`src/rtl/prog_loader_pkg.sv`:
```
// Shared types and defaults for the serial instruction-memory loader.
package prog_loader_pkg;

    typedef enum logic [2:0] {
        ST_IDLE    = 3'd0,
        ST_LEN_HI  = 3'd1,
        ST_LEN_LO  = 3'd2,
        ST_DATA_HI = 3'd3,
        ST_DATA_LO = 3'd4,
        ST_CHK     = 3'd5,
        ST_DONE    = 3'd6
    } state_e;

    localparam logic [15:0] DEF_BASE_ADDR = 16'h0000;
    localparam int          DEF_MAX_WORDS = 128;

    function automatic logic is_accepting(input state_e s);
        return (s == ST_LEN_HI) || (s == ST_LEN_LO) || (s == ST_DATA_HI) ||
               (s == ST_DATA_LO) || (s == ST_CHK);
    endfunction

endpackage

```
`src/rtl/prog_loader_if.sv`:
```
// Byte-stream input and instruction-RAM write port of the program loader.
interface prog_loader_if;
    logic        byte_valid;
    logic [7:0]  byte_data;
    logic        byte_ready;
    logic        mem_we;
    logic [15:0] mem_addr;
    logic [15:0] mem_wdata;

    modport master (
        output byte_valid, byte_data,
        input  byte_ready, mem_we, mem_addr, mem_wdata
    );

    modport slave (
        input  byte_valid, byte_data,
        output byte_ready, mem_we, mem_addr, mem_wdata
    );
endinterface

```
`src/rtl/prog_loader.sv`:
```
// Serial program loader: length header, big-endian words, XOR checksum; writes
// instruction RAM at BASE_ADDR + 2*i and holds the CPU for the whole load.
module prog_loader
    import prog_loader_pkg::*;
#(
    parameter logic [15:0] BASE_ADDR = DEF_BASE_ADDR,
    parameter int          MAX_WORDS = DEF_MAX_WORDS
) (
    input  logic          clk,
    input  logic          rst,
    input  logic          start,
    prog_loader_if.slave  bus,
    output logic          cpu_hold,
    output logic          done,
    output logic          err
);

    localparam logic [16:0] MAX_W = 17'(MAX_WORDS);

    state_e      state_q, state_d;
    logic [7:0]  len_hi_q, len_hi_d;
    logic [7:0]  hi_q, hi_d;
    logic [7:0]  chk_q, chk_d;
    logic [15:0] cnt_q, cnt_d;
    logic [15:0] addr_q, addr_d;
    logic        mem_we_q, mem_we_d;
    logic [15:0] mem_addr_q, mem_addr_d;
    logic [15:0] mem_wdata_q, mem_wdata_d;
    logic        err_q, err_d;

    logic        byte_ready;
    logic        xfer;
    logic [15:0] len_w;

    assign byte_ready = is_accepting(state_q);
    assign xfer       = bus.byte_valid && byte_ready;
    assign len_w      = {len_hi_q, bus.byte_data};

    always_comb begin
        state_d     = state_q;
        len_hi_d    = len_hi_q;
        hi_d        = hi_q;
        chk_d       = chk_q;
        cnt_d       = cnt_q;
        addr_d      = addr_q;
        mem_we_d    = 1'b0;
        mem_addr_d  = mem_addr_q;
        mem_wdata_d = mem_wdata_q;
        err_d       = err_q;

        // Checksum covers every accepted byte up to, but not including, CHK.
        if (xfer && state_q != ST_CHK) begin
            chk_d = chk_q ^ bus.byte_data;
        end

        case (state_q)
            ST_IDLE: begin
                if (start) begin
                    state_d = ST_LEN_HI;
                    err_d   = 1'b0;
                    chk_d   = 8'h00;
                    addr_d  = BASE_ADDR;
                end
            end
            ST_LEN_HI: begin
                if (xfer) begin
                    len_hi_d = bus.byte_data;
                    state_d  = ST_LEN_LO;
                end
            end
            ST_LEN_LO: begin
                if (xfer) begin
                    cnt_d = len_w;
                    if ({1'b0, len_w} > MAX_W) begin
                        err_d   = 1'b1;
                        state_d = ST_DONE;
                    end else if (len_w == 16'h0000) begin
                        state_d = ST_CHK;
                    end else begin
                        state_d = ST_DATA_HI;
                    end
                end
            end
            ST_DATA_HI: begin
                if (xfer) begin
                    hi_d    = bus.byte_data;
                    state_d = ST_DATA_LO;
                end
            end
            ST_DATA_LO: begin
                if (xfer) begin
                    mem_we_d    = 1'b1;
                    mem_addr_d  = addr_q;
                    mem_wdata_d = {hi_q, bus.byte_data};
                    addr_d      = addr_q + 16'd2;
                    cnt_d       = cnt_q - 16'd1;
                    state_d     = (cnt_q == 16'd1) ? ST_CHK : ST_DATA_HI;
                end
            end
            ST_CHK: begin
                if (xfer) begin
                    err_d   = (bus.byte_data != chk_q);
                    state_d = ST_DONE;
                end
            end
            ST_DONE: begin
                state_d = ST_IDLE;
            end
            default: begin
                state_d = ST_IDLE;
            end
        endcase
    end

    always_ff @(posedge clk) begin
        if (rst) begin
            state_q     <= ST_IDLE;
            len_hi_q    <= 8'h00;
            hi_q        <= 8'h00;
            chk_q       <= 8'h00;
            cnt_q       <= 16'h0000;
            addr_q      <= BASE_ADDR;
            mem_we_q    <= 1'b0;
            mem_addr_q  <= 16'h0000;
            mem_wdata_q <= 16'h0000;
            err_q       <= 1'b0;
        end else begin
            state_q     <= state_d;
            len_hi_q    <= len_hi_d;
            hi_q        <= hi_d;
            chk_q       <= chk_d;
            cnt_q       <= cnt_d;
            addr_q      <= addr_d;
            mem_we_q    <= mem_we_d;
            mem_addr_q  <= mem_addr_d;
            mem_wdata_q <= mem_wdata_d;
            err_q       <= err_d;
        end
    end

    assign bus.byte_ready = byte_ready;
    assign bus.mem_we     = mem_we_q;
    assign bus.mem_addr   = mem_addr_q;
    assign bus.mem_wdata  = mem_wdata_q;
    assign cpu_hold       = (state_q != ST_IDLE);
    assign done           = (state_q == ST_DONE);
    assign err            = err_q;

endmodule

```
`src/flat_wrapper.sv`:
```
// flat-port wrapper written by rule: the top's interface ports become plain ports
module prog_loader_flat import prog_loader_pkg::*;
#(
    parameter logic [15:0] BASE_ADDR = DEF_BASE_ADDR,
    parameter int          MAX_WORDS = DEF_MAX_WORDS
)
  (clk, rst, start, cpu_hold, done, err, bus_byte_valid, bus_byte_data, bus_byte_ready, bus_mem_we, bus_mem_addr, bus_mem_wdata);
  prog_loader_if bus_i ();
  input  logic clk;
  input  logic rst;
  input  logic start;
  output logic cpu_hold;
  output logic done;
  output logic err;
  input wire logic [$bits(bus_i.byte_valid)-1:0] bus_byte_valid;
  input wire logic [$bits(bus_i.byte_data)-1:0] bus_byte_data;
  output wire logic [$bits(bus_i.byte_ready)-1:0] bus_byte_ready;
  output wire logic [$bits(bus_i.mem_we)-1:0] bus_mem_we;
  output wire logic [$bits(bus_i.mem_addr)-1:0] bus_mem_addr;
  output wire logic [$bits(bus_i.mem_wdata)-1:0] bus_mem_wdata;
  assign bus_i.byte_valid = bus_byte_valid;
  assign bus_i.byte_data = bus_byte_data;
  assign bus_byte_ready = bus_i.byte_ready;
  assign bus_mem_we = bus_i.mem_we;
  assign bus_mem_addr = bus_i.mem_addr;
  assign bus_mem_wdata = bus_i.mem_wdata;
  prog_loader #(.BASE_ADDR(BASE_ADDR), .MAX_WORDS(MAX_WORDS)) u_core (.clk(clk), .rst(rst), .start(start), .bus(bus_i), .cpu_hold(cpu_hold), .done(done), .err(err));
endmodule
```
`config.mk`:
```
export PLATFORM = asap7
export DESIGN_NAME = prog_loader_flat
export DESIGN_NICKNAME = d
export VERILOG_FILES = /design/src/rtl/prog_loader_pkg.sv /design/src/rtl/prog_loader_if.sv /design/src/rtl/prog_loader.sv /design/src/flat_wrapper.sv
export SDC_FILE = /design/constraint.sdc
export NUM_CORES = 1
export LEC_CHECK = 0
export BUFFER_PORTS_ARGS = -buffer_cell BUFx2_ASAP7_75t_R
export CAP_MARGIN = 5
export CORE_AREA = 1 1 13.1 13.3
export CORNER = BC
export CTS_CLUSTER_DIAMETER = 30
export CTS_CLUSTER_SIZE = 20
export DETAILED_ROUTE_END_ITERATION = 16
export DIE_AREA = 0 0 14.1 14.3
export PLACE_DENSITY = 0.75
export REMOVE_ABC_BUFFERS = 1
export SYNTH_ARGS = -nofsm -noshare
export SYNTH_HDL_FRONTEND = slang
export SYNTH_SLANG_ARGS = --single-unit
```
`constraint.sdc`:
```
# times in ps, capacitances in fF
create_clock -name clk -period 387 [get_ports clk]
set_input_delay 58.05 -clock clk [delete_from_list [all_inputs] [get_ports clk]]
set_output_delay 58.05 -clock clk [all_outputs]
set_load 2 [all_outputs]
```
== After elaboration in Yosys (flattened, before gate mapping) ==
Index checks and enable logic that the tools add are counted.
Word-level totals
  register bits after elaboration: 93
  word-level logic and storage cells: 76
  output and inout bits: 37
  input port bits: 12
Cells by class
  reduce and logical (&&, ||, !) cells: 20
  bitwise operators: 2
  multiplexer cells: 25
  magnitude comparators: 1
  equal/unequal tests: 16
  add/subtract/negate cells: 2
Operator list (number)
  16-bit 2-to-1 mux: 4
  16-bit case mux with 2 select lines: 2
  3-bit 2-to-1 mux: 9
  8-bit 2-to-1 mux: 3
  3-bit case mux with 6 select lines: 1
  16-bit by 2-bit adder with 16-bit output, second input constant: 1
  16-bit by 1-bit == test with 1-bit output, second input constant: 1
  16-bit by 8-bit greater-than comparator with 1-bit output, second input constant: 1
  16-bit zero test: 1
  16-bit by 1-bit subtractor with 16-bit output, second input constant: 1
  2-bit by 1-bit inequality test with 1-bit output, second input constant: 5
  3-bit == test, second input constant: 3
  8-bit inequality test: 1
  8-bit bitwise XOR: 1
  3-bit by 2-bit == test with 1-bit output, second input constant: 2
  2-bit AND reduction: 3
  3-bit AND reduction: 2
  6-bit AND reduction: 1
  3-bit nonzero test: 2
  1-bit 2-to-1 mux: 5
  5-bit AND reduction: 1
  1-bit logical OR: 4
  2-bit inequality test, second input constant: 2
  2-bit nonzero test: 2
  other kinds (7): 8

== Longest topological paths before layout ==
Gate-level depths: netlist (run 1).
  word-level depth: 10
  depth in mapped cells: 7
  gate-level depth less buffers: 5

== Worst setup path before layout (run 1) ==
Ideal clock, no wire load.
  path kind: input to register
  start point: input bus_byte_valid
  end point: register u_core.addr_q[4]
  setup time: 15.0 ps
  setup slack: 172.4 ps
  cell stages on the path: 6
  data arrival time: 199.6 ps
  required time: 372.0 ps
  path buffers: 1
  cell sequence: BUFx2 -> INVx1 -> OA21x2 -> OR5x1 -> XOR2x2 -> AND2x2
On the way
  cells in the longest elaborated chain, start to end: 3
Ends and longest elaborated chain
  start: declaration: line flat_wrapper.sv:15  | input wire logic [$bits(bus_i.byte_valid)-1:0] bus_byte_valid;
  1-bit logical AND: line prog_loader.sv:36  | assign xfer = bus.byte_valid && byte_ready;
  2-bit by 1-bit inequality test with 1-bit output (no line)
  3-bit AND reduction (no line)
  end signal: assignment: line prog_loader.sv:133  | addr_q <= addr_d;
  end: declaration: line prog_loader.sv:25  | logic [15:0] addr_q, addr_d;
No other way between the ends.
A chain may end at the register's enable or synchronous reset.

== Final worst setup path (run 1) ==
  start point: register u_core.state_q[2]
  end point: register u_core.mem_addr_q[8] (netlist: u_core.bus.mem_addr[8])
On the way
  cells in the longest elaborated chain, start to end: 7
  elaborated cells between the ends (all ways): 11
  those cells by class: eq/ne (5); reduce/logical (6)
Ends and longest elaborated chain
  start: declaration: line prog_loader.sv:20  | state_e state_q, state_d;
  start signal: assignment: line prog_loader.sv:128  | state_q <= state_d;
  3-bit by 1-bit == test with 1-bit output / 3-bit by 2-bit == test with 1-bit output (equally long branches): line prog_loader_pkg.sv:18  | return (s == ST_LEN_HI) || (s == ST_LEN_LO) || (s == ST_DATA_HI) ||
  1-bit logical OR (3 in series): line prog_loader_pkg.sv:18
  1-bit logical OR: line prog_loader_pkg.sv:19  | (s == ST_DATA_LO) || (s == ST_CHK);
  1-bit logical AND: line prog_loader.sv:36
  2-bit AND reduction (no line) *
  end signal: assignment: line prog_loader.sv:135  | mem_addr_q <= mem_addr_d;
  end: declaration: line prog_loader.sv:27  | logic [15:0] mem_addr_q, mem_addr_d;
Every way passes the cells marked *; elsewhere a longest branch is shown, timed or not.

==> results of run 1 <==
## per-stage QoR
stage	worst slack, ps	instance area, um2
2_1_floorplan	92.47	62.08
3_3_place_gp	122.5	68.48
3_5_place_dp	118.4	68.48
4_1_cts	120.4	70.52
5_1_grt	109.7	70.52
6_report	117.0	70.52
## flip-flops by register name, indices dropped and copies added (netlist names)
register,flops
u_core.hi_q,8
u_core.state_q,3
u_core.len_hi_q,8
u_core.bus.mem_wdata,16
u_core.err,1
u_core.chk_q,8
u_core.cnt_q,16
u_core.bus.mem_addr,15
u_core.addr_q,15
u_core.bus.mem_we,1
## routing by layer
metal	up-vias	global-route usage, %	wire, um
M1	1766	-	-
M2	2364	16.04	453
M3	220	14.17	580
M4	41	2.616	120
M5	0	2.932	40
M6	0	0	0
M7	-	0	0
## worst max-delay path: cells and delay by family (launching register included)
family	cells	cell delay, ps
compound gates	1	25
simple gates	2	87
flops	1	68
buf+inv	2	76
## synthesized netlist by cell type (all sizes together), types with 2 or more instances
cell | count | area share (%)
XNOR2 | 18 | 4.5
XOR2 | 4 | 0.99
AOI22 | 2 | 0.45
OAI21 | 9 | 1.6
OR4 | 12 | 2.0
OR5 | 5 | 0.90
AND4 | 11 | 1.7
AOI21 | 6 | 1.1
OR2 | 3 | 0.41
AO21 | 20 | 2.7
AO32 | 7 | 1.3
AOI221 | 2 | 0.63
DFFHQN | 91 | 41
AO221 | 2 | 0.45
OR3 | 18 | 2.5
BUF | 34 | 3.8
OA211 | 52 | 9.4
NOR2 | 4 | 0.54
NAND3 | 2 | 0.50
OA21 | 10 | 1.6
NAND2 | 69 | 9.3
OAI22 | 2 | 0.45
AND2 | 25 | 3.4
INV | 57 | 3.9
AOI211 | 2 | 0.54
AND3 | 26 | 3.5
## cell families after synthesis
family / after synthesis / synth area share, %
compound gates: 115 / 20.42
xor+xnor: 22 / 5.465
buf+inv: 91 / 7.701
flops: 91 / 41.10
other cells: 1 / 0.06775
simple gates: 177 / 25.25
## cell type report
type                       count  area (um2)
clock buffer                  14       1.895
clock inverter                 2      0.1458
fill                         751       75.79
inverter                      57       2.493
multi-input combinational    314       33.01
sequential                    91       26.54
tap                           90       2.624
tie                            1     0.04374
timing repair buffer          51       3.776
## how the worst min path moves through the flow
| stage | start | to | slack (ps) | cells after the start |
|---|---|---|---|---|
| 2_1_floorplan | u_core.bus.mem_addr[1] | u_core.bus.mem_addr[1] | 35 | 1 |
| 3_3_place_gp | u_core.bus.mem_addr[1] | u_core.bus.mem_addr[1] | 39 | 1 |
| 3_5_place_dp | u_core.bus.mem_addr[1] | u_core.bus.mem_addr[1] | 39 | 1 |
| 4_1_cts | rst | u_core.cnt_q[8] | 27 | 2 |
| 5_1_grt | rst | u_core.cnt_q[8] | 26 | 2 |
| 6_report | rst | u_core.cnt_q[8] | 29 | 2 |
## where the power goes
part | switching [mW] | total, mW | internal (mW) | leakage [nW]
Combinational | 0.233 | 0.448 | 0.215 | 29.4
Clock | 0.121 | 0.247 | 0.126 | 1.69
Sequential | 0.0544 | 0.495 | 0.441 | 15.0
Total | 0.409 | 1.19 | 0.781 | 46.0
==> flow_summary.json, run 1 <==
{
  "status": "completed",
  "finalHoldViolCount": 0,
  "cts-buffers-inserted": 9,
  "netlist_instances": 497,
  "globalRouteTotalUtil_pct": 7.319,
  "dp_hpwl_um": 849.8,
  "portBuffers": 47,
  "crit_end": "u_core.bus.mem_addr[8]",
  "rsz0062_at_grt": "false",
  "rows": 45,
  "vias_per_cell": 7.082,
  "tritoncts": "built",
  "max_slew_margin_pct": 52.96,
  "cp_data_arrival_time_ps": 317,
  "final_cells": 620,
  "dp_cells": 604,
  "async_reset_ff_share_pct": 0,
  "grt_pass1_wl_mm": 1.903,
  "synth_area_um2": 64.56,
  "area_delta_synth_final_pct": 9.237,
  "final_common_cell": "DFFHQNx1",
  "skew_ps": 3.353,
  "vias": 4391,
  "critPathSlowestCell": "AND3x1",
  "final_cell_mix": "91 x DFFHQNx1, 69 x NAND2x1, 57 x INVx1",
  "ys_seq_elements": 91,
  "min_period_ps": 270.0,
  "r2r-end": "u_core.bus.mem_addr[8]",
  "core_region_area_um2": 146.3,
  "r2r_slack_ps": 117,
  "crit_type": "flip-flop to flip-flop",
  "syn_area_per_cell_um2": 0.1299,
  "setup_viol": 0,
  "ctsHoldBuffers": 0,
  "endpoint_kind": "flip-flop",
  "worstPathCellList": "INVx1 -> AND3x1 -> BUFx3 -> NAND2x1 -> OA211x2",
  "overflow": 0,
  "clock_latency_ps": 49,
  "initial_core_util_pct": 44.13,
  "clk_pin_slew_worst_paths_ps": 20,
  "antenna_left": 0,
  "cap_violations": 0,
  "dr.first_iter.drc_count": 106,
  "start_kind": "flip-flop",
  "reg2reg_depth": 5,
  "die-area_um2": 201.6,
  "cp_max_fo": 25,
  "power_mw": 1.190,
  "worst_slew_pin_slew_ps": 150.5,
  "io_pins": 49,
  "hold_path_class": "primary input to flip-flop",
  "report.final.slew_viol_count": 0,
  "cpPeakStageDelay_ps": 80,
  "critical_path_required_ps": 434,
  "drive_above_1_share_pct": 34.72,
  "r2r-start": "u_core.state_q[2]",
  "timing.critical_path.from": "u_core.state_q[2]",
  "yosysWarnings": 1,
  "finalSetupTns_ps": 0,
  "yosysSeqAreaShare_pct": 41.10,
  "wl_per_cell_um": 1.926,
  "die_w_um": 14.10,
  "post-cts-setup-buffers": 0,
  "synth-main-ff-cell": "DFFHQNx1",
  "ctsResizeCount": 0,
  "drt-total-wl_mm": 1.194,
  "n_antenna_cell": 0,
  "grt_pass1_vias": 4145,
  "htreeDepth": 3,
  "die_height_um": 14.30,
  "nets": 537,
  "final_core_util_pct": 48.20,
  "p_leak_nw": 46.02,
  "place_congestion": 0.5667,
  "cts_root_buf": "BUFx4",
  "synth_cell_types": 32,
  "fmax_mhz": 3704,
  "cts_buffer_depth": 2,
  "drcViolationCount": 0,
  "timing.hold.ws_ps": 29.21,
  "powerDensity_mw_per_mm2": 16870,
  "max-vdd-ir-drop_uv": 3567,
  "grt_max_degree": 43,
  "dr.pass1.iters": 4,
  "cts.sink_count": 91,
  "post-route-period-util_pct": 69.76
}
Note: power is estimated with default switching activity, not from simulation.
==> inputs of run 2 (changes only) <==
Settings changed: PLACE_DENSITY 0.75 to 0.77.
Clock period 387 ps to 220 ps, I/O delays scaled along.
==> run 2 against run 1 <==
Final cell count rose by 3.5%. Core utilization rose by 1.8 points. Setup slack got worse by 110 ps. Die area did not move. First-iteration DRC count is 22% higher. Total power is 86% higher. Via count up 4.6%. Clock skew up 0.64 ps. Combinational power grew 91%. Routed wire length rose by 0.25%. Register-to-register slack got worse by 94 ps. Flip-flop and latch count stayed put. Critical path type is now flip-flop to output port. Critical endpoint is now cpu_hold.
==> flow_summary.json, run 2 (synthesis gave the netlist of run 1 again) <==
{
  "n_antenna_cell": 0,
  "finalHoldViolCount": 0,
  "portBuffers": 47,
  "drt-total-wl_mm": 1.197,
  "clock_latency_ps": 50,
  "worst_slew_pin_slew_ps": 80.90,
  "cts_buffer_depth": 2,
  "die_height_um": 14.30,
  "globalRouteTotalUtil_pct": 7.299,
  "max-vdd-ir-drop_uv": 6034,
  "place_congestion": 0.5909,
  "ctsHoldBuffers": 0,
  "final_cell_mix": "90 x DFFHQNx1, 69 x NAND2x1, 57 x INVx1",
  "cap_violations": 0,
  "vias": 4595,
  "dr.first_iter.drc_count": 129,
  "cp_data_arrival_time_ps": 178,
  "clk_pin_slew_worst_paths_ps": 20,
  "rows": 45,
  "overflow": 0,
  "dp_cells": 625,
  "skew_ps": 3.991,
  "cts-buffers-inserted": 9,
  "worst_slack_ps": 9.309,
  "core_region_area_um2": 146.3,
  "cp_max_fo": 9,
  "cts.sink_count": 91,
  "dr.pass1.iters": 4,
  "drcViolationCount": 0,
  "min_period_ps": 210.7,
  "htreeDepth": 3,
  "powerDensity_mw_per_mm2": 30200,
  "cpPeakStageDelay_ps": 49,
  "antenna_left": 0,
  "cts_root_buf": "BUFx4",
  "drive_above_1_share_pct": 37.50,
  "report.final.slew_viol_count": 0,
  "area_delta_synth_final_pct": 13.28,
  "dp_hpwl_um": 863.6,
  "die_w_um": 14.10,
  "tritoncts": "built",
  "setup_viol": 0,
  "endpoint_kind": "output port",
  "post-route-period-util_pct": 95.77,
  "fmax_mhz": 4746,
  "critical_path_required_ps": 187,
  "grt_pass1_wl_mm": 1.920,
  "status": "completed",
  "initial_core_util_pct": 44.13,
  "final_common_cell": "DFFHQNx1",
  "rsz0062_at_grt": "false",
  "max_slew_margin_pct": 74.72,
  "wl_per_cell_um": 1.864,
  "final_cells": 642,
  "io_pins": 49,
  "start_kind": "flip-flop",
  "die-area_um2": 201.6,
  "grt_max_degree": 50,
  "nets": 559,
  "p_leak_nw": 49.16,
  "dp_slack_ps": 21.45,
  "hold_path_class": "primary input to flip-flop",
  "worstPathCellList": "BUFx3 -> AND3x1 -> INVx1 -> BUFx2",
  "power_mw": 2.209,
  "crit_type": "flip-flop to output port",
  "grt_pass1_vias": 4144,
  "critPathSlowestCell": "DFFHQNx2",
  "vias_per_cell": 7.157
}
==> run 2: metal layers <==
| metal | GRT usage (%) | vias to the layer above | wire, um |
|---|---|---|---|
| M7 | 0 | - | 0 |
| M6 | 0 | 0 | 0 |
| M5 | 2.770 | 0 | 42 |
| M4 | 2.196 | 43 | 113 |
| M3 | 13.65 | 284 | 573 |
| M2 | 17.10 | 2458 | 468 |
| M1 | - | 1810 | - |
==> run 2: repair_timing <==
item	4_1_cts	5_1_grt
setup buffers	0	1
cloned	0	0
gates resized for setup	1	0
endpoints found under the setup margin	2	2
==> run 2: area by class of cell <==
cell class / count / area (um2)
clock buffer: 14 / 2.260
timing repair buffer: 73 / 5.759
tap: 90 / 2.624
multi-input combinational: 314 / 33.01
inverter: 57 / 2.493
fill: 703 / 73.18
sequential: 91 / 26.55
clock inverter: 2 / 0.3937
tie: 1 / 0.04374
==> run 2: path summary, 6_finish.rpt <==
| path | from | endpoint | slack, ps | cells past startpoint |
|---|---|---|---|---|
| max | u_core.state_q[1] | cpu_hold | 9 | 4 |
| min | bus_byte_data[6] | u_core.len_hi_q[6] | 10 | 2 |
| max reg2reg | u_core.addr_q[4] | u_core.addr_q[13] | 23 | 5 |
| min reg2reg | u_core.bus.mem_addr[1] | u_core.bus.mem_addr[1] | 36 | 1 |
==> run 2: report_power, final <==
group          total, mW  internal (mW)  leakage, nW  switching (mW)
registers          0.848          0.775         15.0          0.0732
logic              0.856          0.411         32.0           0.445
clock network      0.504          0.277         2.14           0.227
total               2.21           1.46         49.2           0.745
==> run 2: stage by stage <==
stage | util, % | area (um2) | TNS [ps] | hold slack [ps]
floorplan | - | 62.08 | -1602 | 27.73
global placement | 48.10 | 70.38 | 0 | 36.46
detailed placement | 48.10 | 70.38 | 0 | 36.44
CTS | 49.93 | 73.05 | 0 | 9.419
global route | 49.99 | 73.13 | 0 | 7.673
finish | 49.99 | 73.13 | 0 | 10.29
==> run 2: critical path: cells and delay by family, from the launching register on <==
| kind | cells | cell delay [ps] |
|---|---|---|
| buf+inv | 3 | 53 |
| flops | 1 | 49 |
| simple gates | 1 | 26 |
